==> config.mk <==
export PLATFORM = asap7
export DESIGN_NAME = mem_arbiter
export DESIGN_NICKNAME = d
export VERILOG_FILES = /design/src/rtl/mem_arbiter.sv
export SDC_FILE = /design/constraint.sdc
export NUM_CORES = 1
export LEC_CHECK = 0
export BUFFER_PORTS_ARGS = -buffer_cell BUFx2_ASAP7_75t_R
export CAP_MARGIN = 20
export CORE_MARGIN = 1
export CORE_UTILIZATION = 50
export CORNER = BC
export CTS_CLUSTER_SIZE = 20
export DETAILED_ROUTE_END_ITERATION = 8
export PLACE_DENSITY_LB_ADDON = 0.08
export REMOVE_ABC_BUFFERS = 1
export SLEW_MARGIN = 20
export SYNTH_ARGS = -nofsm -noshare
export SYNTH_HDL_FRONTEND = slang
export SYNTH_SLANG_ARGS = --single-unit
export TNS_END_PERCENT = 1
==> constraint.sdc <==
# times in ps, capacitances in fF
create_clock -name clk -period 280 [get_ports clk]
set_input_delay 56 -clock clk [delete_from_list [all_inputs] [get_ports clk]]
set_output_delay 56 -clock clk [all_outputs]
set_load 1 [all_outputs]
==> src/rtl/mem_arbiter.sv <==
// mem_arbiter: grants the single-ported burst memory to instruction fetch (IF) or load/store (LS).
// Optional macro ARB_ROUND_ROBIN_EN alternates grants on simultaneous requests; default is LS priority.
module mem_arbiter #(
    parameter int ADDRESS_SIZE = 32,
    parameter int DATA_SIZE    = 32,
    parameter int ACCESS_SIZE  = 2
) (
    input  logic                    clk,
    input  logic                    rst,

    input  logic                    if_req,
    input  logic [ADDRESS_SIZE-1:0] if_addr,
    input  logic [ACCESS_SIZE-1:0]  if_acc_size,
    output logic                    if_gnt,
    output logic [DATA_SIZE-1:0]    if_rdata,
    output logic                    if_rvalid,
    output logic                    if_done,

    input  logic                    ls_req,
    input  logic                    ls_wren,
    input  logic [ADDRESS_SIZE-1:0] ls_addr,
    input  logic [DATA_SIZE-1:0]    ls_wdata,
    input  logic [ACCESS_SIZE-1:0]  ls_acc_size,
    output logic                    ls_gnt,
    output logic [DATA_SIZE-1:0]    ls_rdata,
    output logic                    ls_rvalid,
    output logic                    ls_done,

    output logic [ADDRESS_SIZE-1:0] mem_addr,
    output logic [DATA_SIZE-1:0]    mem_d_in,
    input  logic [DATA_SIZE-1:0]    mem_d_out,
    output logic [ACCESS_SIZE-1:0]  mem_acc_size,
    output logic                    mem_wren,
    output logic                    mem_en
);

    typedef enum logic [1:0] {
        IDLE    = 2'd0,
        BURST   = 2'd1,
        RELEASE = 2'd2
    } state_t;

    typedef enum logic {
        OWN_IF = 1'b0,
        OWN_LS = 1'b1
    } owner_t;

    state_t     state;
    owner_t     owner;
    logic [3:0] beat_cnt;
    logic [3:0] last_beat;
    logic [3:0] if_last;
    logic [3:0] ls_last;
    logic       pick_ls;

    // Index of the final beat for a burst-length code (1/4/8/16 beats).
    function automatic logic [3:0] last_beat_of(input logic [ACCESS_SIZE-1:0] code);
        case (code)
            ACCESS_SIZE'(0): return 4'd0;
            ACCESS_SIZE'(1): return 4'd3;
            ACCESS_SIZE'(2): return 4'd7;
            default:         return 4'd15;
        endcase
    endfunction

    assign if_last = last_beat_of(if_acc_size);
    assign ls_last = last_beat_of(ls_acc_size);

`ifdef ARB_ROUND_ROBIN_EN
    owner_t last_owner;

    // On a tie, the requester that did not own the previous transaction wins.
    assign pick_ls = ls_req && (!if_req || (last_owner == OWN_IF));
`else
    assign pick_ls = ls_req;
`endif

    // NOTE: read data is a gated pass-through of the memory's combinational d_out, so it lines up with rvalid.
    assign if_rdata = if_rvalid ? mem_d_out : '0;
    assign ls_rdata = ls_rvalid ? mem_d_out : '0;

    always_ff @(posedge clk) begin
        // NOTE: every register here uses non-blocking assignment so all branches see pre-edge values.
        if (rst) begin
            state        <= IDLE;
            owner        <= OWN_IF;
            beat_cnt     <= '0;
            last_beat    <= '0;
            if_gnt       <= 1'b0;
            if_rvalid    <= 1'b0;
            if_done      <= 1'b0;
            ls_gnt       <= 1'b0;
            ls_rvalid    <= 1'b0;
            ls_done      <= 1'b0;
            mem_en       <= 1'b0;
            mem_wren     <= 1'b0;
            mem_addr     <= '0;
            mem_d_in     <= '0;
            mem_acc_size <= '0;
`ifdef ARB_ROUND_ROBIN_EN
            last_owner   <= OWN_IF;
`endif
        end else begin
            case (state)
                IDLE: begin
                    if (ls_req || if_req) begin
                        state    <= BURST;
                        beat_cnt <= '0;
                        mem_en   <= 1'b1;
                        if (pick_ls) begin
                            owner        <= OWN_LS;
                            ls_gnt       <= 1'b1;
                            ls_rvalid    <= !ls_wren;
                            ls_done      <= ls_wren || (ls_last == 4'd0);
                            mem_addr     <= ls_addr;
                            mem_d_in     <= ls_wdata;
                            mem_wren     <= ls_wren;
                            // Writes are always a single beat regardless of the requested size.
                            mem_acc_size <= ls_wren ? '0 : ls_acc_size;
                            last_beat    <= ls_wren ? 4'd0 : ls_last;
                        end else begin
                            owner        <= OWN_IF;
                            if_gnt       <= 1'b1;
                            if_rvalid    <= 1'b1;
                            if_done      <= (if_last == 4'd0);
                            mem_addr     <= if_addr;
                            mem_d_in     <= '0;
                            mem_wren     <= 1'b0;
                            mem_acc_size <= if_acc_size;
                            last_beat    <= if_last;
                        end
`ifdef ARB_ROUND_ROBIN_EN
                        last_owner <= pick_ls ? OWN_LS : OWN_IF;
`endif
                    end
                end

                BURST: begin
                    if (beat_cnt == last_beat) begin
                        // Dropping mem_en for one cycle lets the memory's burst counter return to zero.
                        state        <= RELEASE;
                        beat_cnt     <= '0;
                        if_gnt       <= 1'b0;
                        if_rvalid    <= 1'b0;
                        if_done      <= 1'b0;
                        ls_gnt       <= 1'b0;
                        ls_rvalid    <= 1'b0;
                        ls_done      <= 1'b0;
                        mem_en       <= 1'b0;
                        mem_wren     <= 1'b0;
                        mem_addr     <= '0;
                        mem_d_in     <= '0;
                        mem_acc_size <= '0;
                    end else begin
                        beat_cnt <= beat_cnt + 4'd1;
                        if_done  <= (owner == OWN_IF) && (beat_cnt + 4'd1 == last_beat);
                        ls_done  <= (owner == OWN_LS) && (beat_cnt + 4'd1 == last_beat);
                    end
                end

                RELEASE: state <= IDLE;

                default: state <= IDLE;
            endcase
        end
    end

endmodule

# ---- After elaboration in Yosys (flattened, before gate mapping)
# Index checks and enable logic that the tools add are counted.
dict set report totals {
  word_cells 94
  input_bits 137
  reg_bits 84
  output_inout_bits 138
}
dict set report classes {
  muxes 48
  reduce_logical 19
  eq_ne 11
  bitwise 1
  n_addsub 1
}
# op n
set ops {}
lappend ops {{2-to-1 mux 32 bit} 7}
lappend ops {{one-hot mux 32 bit (2 select lines)} 2}
lappend ops {{one-hot mux 4 bit (3 select lines)} 2}
lappend ops {{2-to-1 mux 1 bit} 17}
lappend ops {{2-to-1 mux 4 bit} 4}
lappend ops {{one-hot mux 1 bit (2 select lines)} 7}
lappend ops {{2-to-1 mux 2 bit} 6}
lappend ops {{AND reduction 3 bit} 3}
lappend ops {{equality test 4 bit} 2}
lappend ops {{logical NOT 4 bit} 2}
lappend ops {{!= test 2 bit (second input constant)} 4}
lappend ops {{one-hot mux 2 bit (2 select lines)} 2}
lappend ops {{one-hot mux 4 bit (2 select lines)} 1}
lappend ops {{AND reduction 4 bit} 2}
lappend ops {{equality test 2 x 1 -> 1 bit (second input constant)} 3}
lappend ops {{logical NOT 2 bit} 3}
lappend ops {{AND reduction 2 bit} 3}
lappend ops {{adder 4 x 1 -> 4 bit (second input constant)} 1}
lappend ops {{equality test 2 bit (second input constant)} 2}
lappend ops {{logical AND 1 bit} 2}
lappend ops {{logical OR 1 bit} 2}
lappend ops {{nonzero test 2 bit} 1}
lappend ops {{logical NOT 1 bit} 1}
lappend ops {{inverter 1 bit} 1}

# ---- Logic depth before layout (Yosys ltp)
# Gate-level depths: netlist (run 1).
dict set report depth {
  depth_word 7
  depth_mapped 7
  depth_no_buf 4
}

# ---- Worst setup path after synthesis (run 1)
# No wires, ideal clock.
dict set report synth_path {
  path_kind {register to register}
  start {reg beat_cnt[2]}
  end {reg beat_cnt[3]}
  path_buffers 2
  setup_ps 15.1
  synth_period_minus_slack_ps 201.1
  path_slack_ps 78.9
  t_arrival_ps 186.0
  t_required_ps 264.9
  stages_incl_launch_ff 7
  path_cell_list {DFFHQNx1 -> XNOR2x1 -> OA211x2 -> BUFx6f -> OAI22x1 -> BUFx6f -> AND3x4}
}
dict set report synth_via {
  elab_chain_cells 3
  elab_cells_between_ends 4
  cone_classes {add/sub: 1; eq/ne: 1; mux: 2}
}
# item line
set synth_lines {}
lappend synth_lines {{start, declared} 50} ;# logic [3:0] beat_cnt;
lappend synth_lines {{start signal, assigned} 155} ;# beat_cnt <= beat_cnt + 4'd1;
lappend synth_lines {{adder 4 x 1 -> 4 bit / equality test 4 bit (equally long branches)} {155, 139}}
lappend synth_lines {{2-to-1 mux 4 bit (*)} 139} ;# if (beat_cnt == last_beat) begin
lappend synth_lines {{one-hot mux 4 bit (2 select lines) (*)} 104} ;# case (state)
# Mark *: on every way between the ends. The rest lies on a longest branch, timed or not.
# A chain may end at the register's enable or synchronous reset.

# ---- Final worst setup path (run 1)
dict set report layout_path {
  start {reg ls_rvalid}
  end {out ls_rdata[18]}
}
dict set report layout_via {
  elab_chain_cells 1
}
# item line
set layout_lines {}
lappend layout_lines {{start, declared} 26} ;# output logic ls_rvalid,
lappend layout_lines {{start signal, assigned} 113} ;# ls_rvalid <= !ls_wren;
lappend layout_lines {{2-to-1 mux 32 bit} 80} ;# assign ls_rdata = ls_rvalid ? mem_d_out : '0;
lappend layout_lines {{end, declared} 25} ;# output logic [DATA_SIZE-1:0] ls_rdata,
# No other way between the ends.

==> results.md, run 1 <==
- Outcome: finished, final reports clean
- Final ANT Viol Nets: 0
- Main combinational cell family by area after synthesis: compound AO/OA/AOI/OAI gates
- Crit-path cells: INVx1 > AND2x2 > BUFx2
- Final hold vios: 0
- Yosys reg bits: 83
- Post CTS Setup Buffer Count: 0
- Period utilization: 93.4%
- Die X: 13.0 um
- Flop2flop setup slack: roughly 54 ps
- Slew margin rel.: 52.9%
- Die Span Y: 13.0 um
- Share of layout cells above drive strength 1: 66.6%
- Syn avg cell area: 0.129 sq um
- Final min period: about 260 ps
- IO Pins: 275
- Setup ws final: 18.4 ps
- Clock Path Buffers: 2
- Total of warnings raised by yosys: 1
- Global-route wire length before repair: roughly 2.4 mm
- DRC Markers: 0
- CP max-delay cell: INVx1
- Fin nets: 869
- Switch share: 29.9%
- Pins Over Slew Limit: 0
- Required @ worst endpoint: ~220 ps
- Critical Path Sink Type: output pin
- IO Port Bufs: roughly 270
- DR vias/cell: 6.31
- Crit Path Max Fanout: 33
- Detailed placement HPWL: 1.29 mm
- Count of cell types in the netlist: 34
- Die area: 170 sq um
- Max IR drop VDD: 9.57 mV
- Combinational Power Share: 30.0%
- Post-Syn Instances: between 400 and 500
- Mapped cell area: 60.8 sq um
- Hold Crit Class: in2reg
- Sequential area share after synthesis: 39.8%
- Routed wl M4: 240 um
- Wl on M2: 561 um
- Worst stage delay on the critical path: 53 ps
- RSZ-0062 raised after global routing: false
- NetSw: around 0.38 mW
- Pwr Total: 1.27 mW
- CTS tree: built
- Largest net degree at the start of global routing: 72
- Worst Setup Path Type: reg2out
- H-Tree Depth: 3
- First-pass iteration count of the detailed router: 3
- # hold bufs at CTS: 0
- CTS Sinks: 83
- Worst EP arrival: 206 ps
- DR iter-0 viols: 109
- Commonest cells after routing, fill and taps aside: BUFx2 (274), AND2x2 (102), DFFHQNx1 (83)
- Final wirelength: 1.59 mm
- Simple-Gate Fraction of Synth Area: 20.9%
- Synth-to-Final Area Change: 37.6%
- CTS root buf: BUFx4
- Leakage power total: about 53 nW
- Highest clock rate: 3820 MHz
- GPL Wtd Cong: 0.559
- Worst-margin pin slew: 151 ps
- Internal power: 0.889 mW
- Inserted Diodes: 0
- Adder-cell share of the synthesized area: 0%
- Clock power share: 27.3%
- Max Cap Viol: 0
- Worst-path clk slew: 22 ps
- Flop pwr share: 42.7%
- Worst Skew: 3.27 ps
- Commonest non-fill, non-tap cell in the layout: BUFx2
- XOR/XNOR Fraction of Synth Area: ~1.1%
- GRT Overall Usage: between 10% and 20%
- Worst-skew pair later-pin latency: 48 ps
- Final Non-Filler Cells: 817
- Crit start category: flip-flop
- Number of global-route vias before repair: 5004
- Pre-CTS setup slack: 62.4 ps
- Starting Density: 51.4%
- Total gr overflow: 0
- CORE AREA: 118 sq um
- Pwr/cell area: roughly 15000 nW/um^2
- Total CTS buffers: 9
- Post-cts resize count: 0
- Final setup vio count: 0
- Post-Place Cells: 801
- Vias post-DR: 5159
- Wirelength per Cell: around 1.9 um
- Cell row count: 40
- M3 wire length: just under 700 um
- Compound-cell area share of the yosys netlist: between 20 and 30%
==> power groups by stage <==
stage / Clock [mW] / Sequential (mW) / Combinational (mW)
after floorplan: 0 / 0.556 / 0.233
after global placement: 0 / 0.558 / 0.377
after detailed placement: 0 / 0.559 / 0.381
after CTS: 0.348 / 0.541 / 0.383
after global routing: 0.362 / 0.543 / 0.399
final: 0.346 / 0.541 / 0.381
==> stage by stage <==
step	setup TNS [ps]	util (%)	hold WS, ps	cell area [sq um]
after detailed placement	0	68.2	40.0	80.7
final	0	70.7	16.5	83.7
after floorplan	-270	-	38.8	57.6
after global routing	0	70.7	13.4	83.7
after global placement	0	68.2	40.2	80.7
after CTS	0	70.7	15.8	83.7
==> registers in the layout, summed over array words and instances (netlist names), 2 cells and up <==
register and cells:
beat_cnt 4, mem_acc_size 2, state 2, mem_d_in 32
last_beat 3, mem_addr 32
==> routing by layer <==
layer	global-route usage, %	vias up	part of all wire, %
M7	0	-	0
M6	0	0	0
M5	3.95	0	6.6
M4	6.72	146	15
M3	20.8	423	43
M2	23.0	2526	35
M1	-	2064	-
==> area by class of cell <==
class	count	area (sq um)
inverters	82	3.59
multi-input cells	275	29.9
clock inverters	5	1.39
repair buffers	281	20.7
flip-flops and latches	83	24.2
fillers	625	34.7
well taps	80	2.33
clock buffers	11	1.59
==> path summary, 6_finish.rpt <==
check | startpoint | endpoint | depth (start not counted)
max reg2reg | state[1] | mem_d_in[2] | 5
max | ls_rvalid | ls_rdata[18] | 3
min | ls_wdata[4] | mem_d_in[4] | 2
min reg2reg | ls_rvalid | ls_rvalid | 1
==> cell families (layout without fill, tap and decap cells) <==
logic type | Yosys count | in the layout
AO/OA/AOI/OAI | 132 | 132
XOR/XNOR | 4 | 4
buffers and inverters | 115 | 379
flip-flops | 83 | 83
AND/OR/NAND/NOR | 139 | 139
==> worst max-delay path: cells and delay by family (launching register included) <==
family	cells	cell delay (ps)
flops	1	42
buf+inv	2	68
simple gates	1	37
==> synthesized netlist by cell type <==
cell type	count	share of area, %
XNOR2x1	2	0.58
AO21x1	38	5.5
BUFx6f	9	2.2
NAND3x1	3	0.79
BUFx3	1	0.14
AO32x1	3	0.58
OR3x4	2	0.43
OAI22x1	1	0.24
AOI221x1	2	0.67
AND3x1	11	1.6
BUFx2	21	2.5
OR2x2	5	0.72
AOI21x1	1	0.19
BUFx5	1	0.19
NOR2x1	3	0.43
AO221x1	1	0.24
AO22x2	66	16
OA211x2	5	0.96
AO21x2	2	0.34
INVx1	82	5.9
OR5x1	1	0.19
OR3x2	1	0.17
NAND2x1	8	1.2
NOR3x1	1	0.26
AND3x4	1	0.34
DFFHQNx1	83	40
OR3x1	1	0.14
AND2x2	102	15
AO211x2	1	0.38
OA21x2	7	1.2
BUFx4f	1	0.19
AOI211x1	1	0.29
XNOR2x2	2	0.53
OAI21x1	4	0.77
No activity file was read; power rests on OpenSTA's default activity.
==> run 2, diff against run 1 <==
--- a/config.mk
+++ b/config.mk
@@ -12,6 +12,7 @@
 export CORNER = BC
 export CTS_CLUSTER_SIZE = 20
 export DETAILED_ROUTE_END_ITERATION = 8
+export MAX_ROUTING_LAYER = M5
 export PLACE_DENSITY_LB_ADDON = 0.08
 export REMOVE_ABC_BUFFERS = 1
 export SLEW_MARGIN = 20
==> run 2 against run 1 <==
Net effect: setup slack got worse by 1.8 ps; clock power rose by 10%; non-clock buffer count unchanged; power is 2.6% higher; register-to-register slack better by 2 ps; clock skew down 0.054 ps; clock-buffer cell count unchanged; critical endpoint is now ls_rdata[11]; largest power group unchanged.
==> results.md, run 2 (same netlist as run 1, synthesis figures left out) <==
- Outcome: finished, final reports clean
- Hold path endpoint: mem_d_in[29]
- Hold depth: 2
- FF-to-FF Start: state[1]
- Critical Path Sink Type: output pin
- Required @ worst endpoint: 224 ps
- Pre-CTS setup slack: between 60 and 70 ps
- Design area: approximately 84 sq um
- R2r worst-path depth: 5
- Die X: 13.0 um
- CTS root buf: BUFx4
- Final ANT Viol Nets: 0
- DR iter-0 viols: between 100 and 150
- H-Tree Depth: 3
- Area occupied by multi-input gates: between 20 and 30 sq um
- # hold bufs at CTS: 0
- DRC Markers: 0
- Final min period: between 200 and 300 ps
- CTS Sinks: 83
- DP Area: 80.7 sq um
- Total CTS buffers: 9
- Final wirelength: 1.57 mm
- First-pass iteration count of the detailed router: 3
- Worst-margin pin slew: 156 ps
- Worst-skew pair later-pin latency: around 49 ps
- Largest net degree at the start of global routing: approximately 70
- Worst Skew: 3.22 ps
- Pins Over Slew Limit: 0
- Worst reg2reg path endpoint: mem_d_in[16]
- Worst EP arrival: ~210 ps
- Clock Path Buffers: 2
- Die area: 170 sq um
- DR vias/cell: 6.29
- Pwr/cell area: 15500 nW/um^2
- Slew margin rel.: slightly above 50%
- Min-delay src: ls_wdata[29]
- Total gr overflow: 0
- Crit start category: flip-flop
- Post-cts resize count: 0
- Starting Density: 51.4%
- CTS tree: built
- Worst-path clk slew: between 20 and 25 ps
- Vias post-DR: 5137
- RSZ-0062 raised after global routing: false
- Crit Path Max Fanout: 33
- IO Port Bufs: 274
- Wirelength per Cell: 1.92 um
- GRT Overall Usage: between 10 and 15%
- Commonest non-fill, non-tap cell in the layout: BUFx2
- Max IR drop VDD: 10.7 mV
- Worst Setup Path Type: reg2out
- Global-route wire length before repair: 2.38 mm
- CORE AREA: 118 sq um
- Highest clock rate: 3800 MHz
- Period utilization: roughly 94%
- Die Span Y: 13.0 um
- Setup ws final: 16.5 ps
- Leakage power total: 53.5 nW
- Max Cap Viol: 0
- Register area: 24.2 sq um
- Fillers: 643
- Number of global-route vias before repair: 4932
- Hold Crit Class: in2reg
- Share of layout cells above drive strength 1: approximately 67%
- Final hold vios: 0
- Flop2flop setup slack: 56 ps
- IO Pins: 275
- Biggest regs: mem_addr (32), mem_d_in (32), beat_cnt (4)
- Final setup vio count: 0
- Post CTS Setup Buffer Count: 0
- Inserted Diodes: 0
- Cell row count: 40
- Detailed placement HPWL: 1.27 mm
- Commonest cells after routing, fill and taps aside: BUFx2 (274), AND2x2 (102), DFFHQNx1 (83)
- Synth-to-Final Area Change: 38.0%
- GPL Wtd Cong: around 0.60
- Fin nets: 869
-- run 2: worst max-delay path by stage --
stage	slack (ps)	to	from
floorplan	-10	beat_cnt[2]	beat_cnt[0]
global placement	64	beat_cnt[2]	ls_req
detailed placement	64	mem_d_in[4]	ls_req
CTS	20	ls_rdata[11]	ls_rvalid
global route	10	ls_rdata[11]	ls_rvalid
finish	17	ls_rdata[11]	ls_rvalid
-- run 2: stage by stage --
stage               total power [mW]  util, %  hold WS [ps]  instances  setup TNS, ps
floorplan                      0.790        -          38.8        440           -270
global placement               0.936     68.2          40.3        801              0
detailed placement             0.939     68.2          40.6        801              0
CTS                             1.31     70.9          15.5        817              0
global route                    1.34     70.9          13.1        817              0
finish                          1.30     70.9          15.8        817              0
-- run 2: power breakdown --
group          internal, mW  switching, mW
clock network         0.191          0.190
logic                 0.207          0.172
registers             0.517         0.0242
total                 0.915          0.386
-- run 2: final cells by class --
cell class	count	area share, %
clock inverters	5	1.74
repair buffers	281	24.7
well taps	80	2.78
multi-input cells	275	35.6
inverters	82	4.27
flip-flops and latches	83	28.8
clock buffers	11	2.14
-- run 2: layer usage --
layer	wire length, um	up-vias	track usage, %
M1	-	2063	-
M2	574	2523	23.8
M3	641	408	19.2
M4	221	143	6.25
M5	132	0	5.09
M6	0	0	-
M7	0	-	-
-- run 2: worst max-delay path, stage by stage, from the launching register on --
cell,delay [ps]
DFFHQNx1,43
INVx1,55
AND2x2,37
BUFx2,15
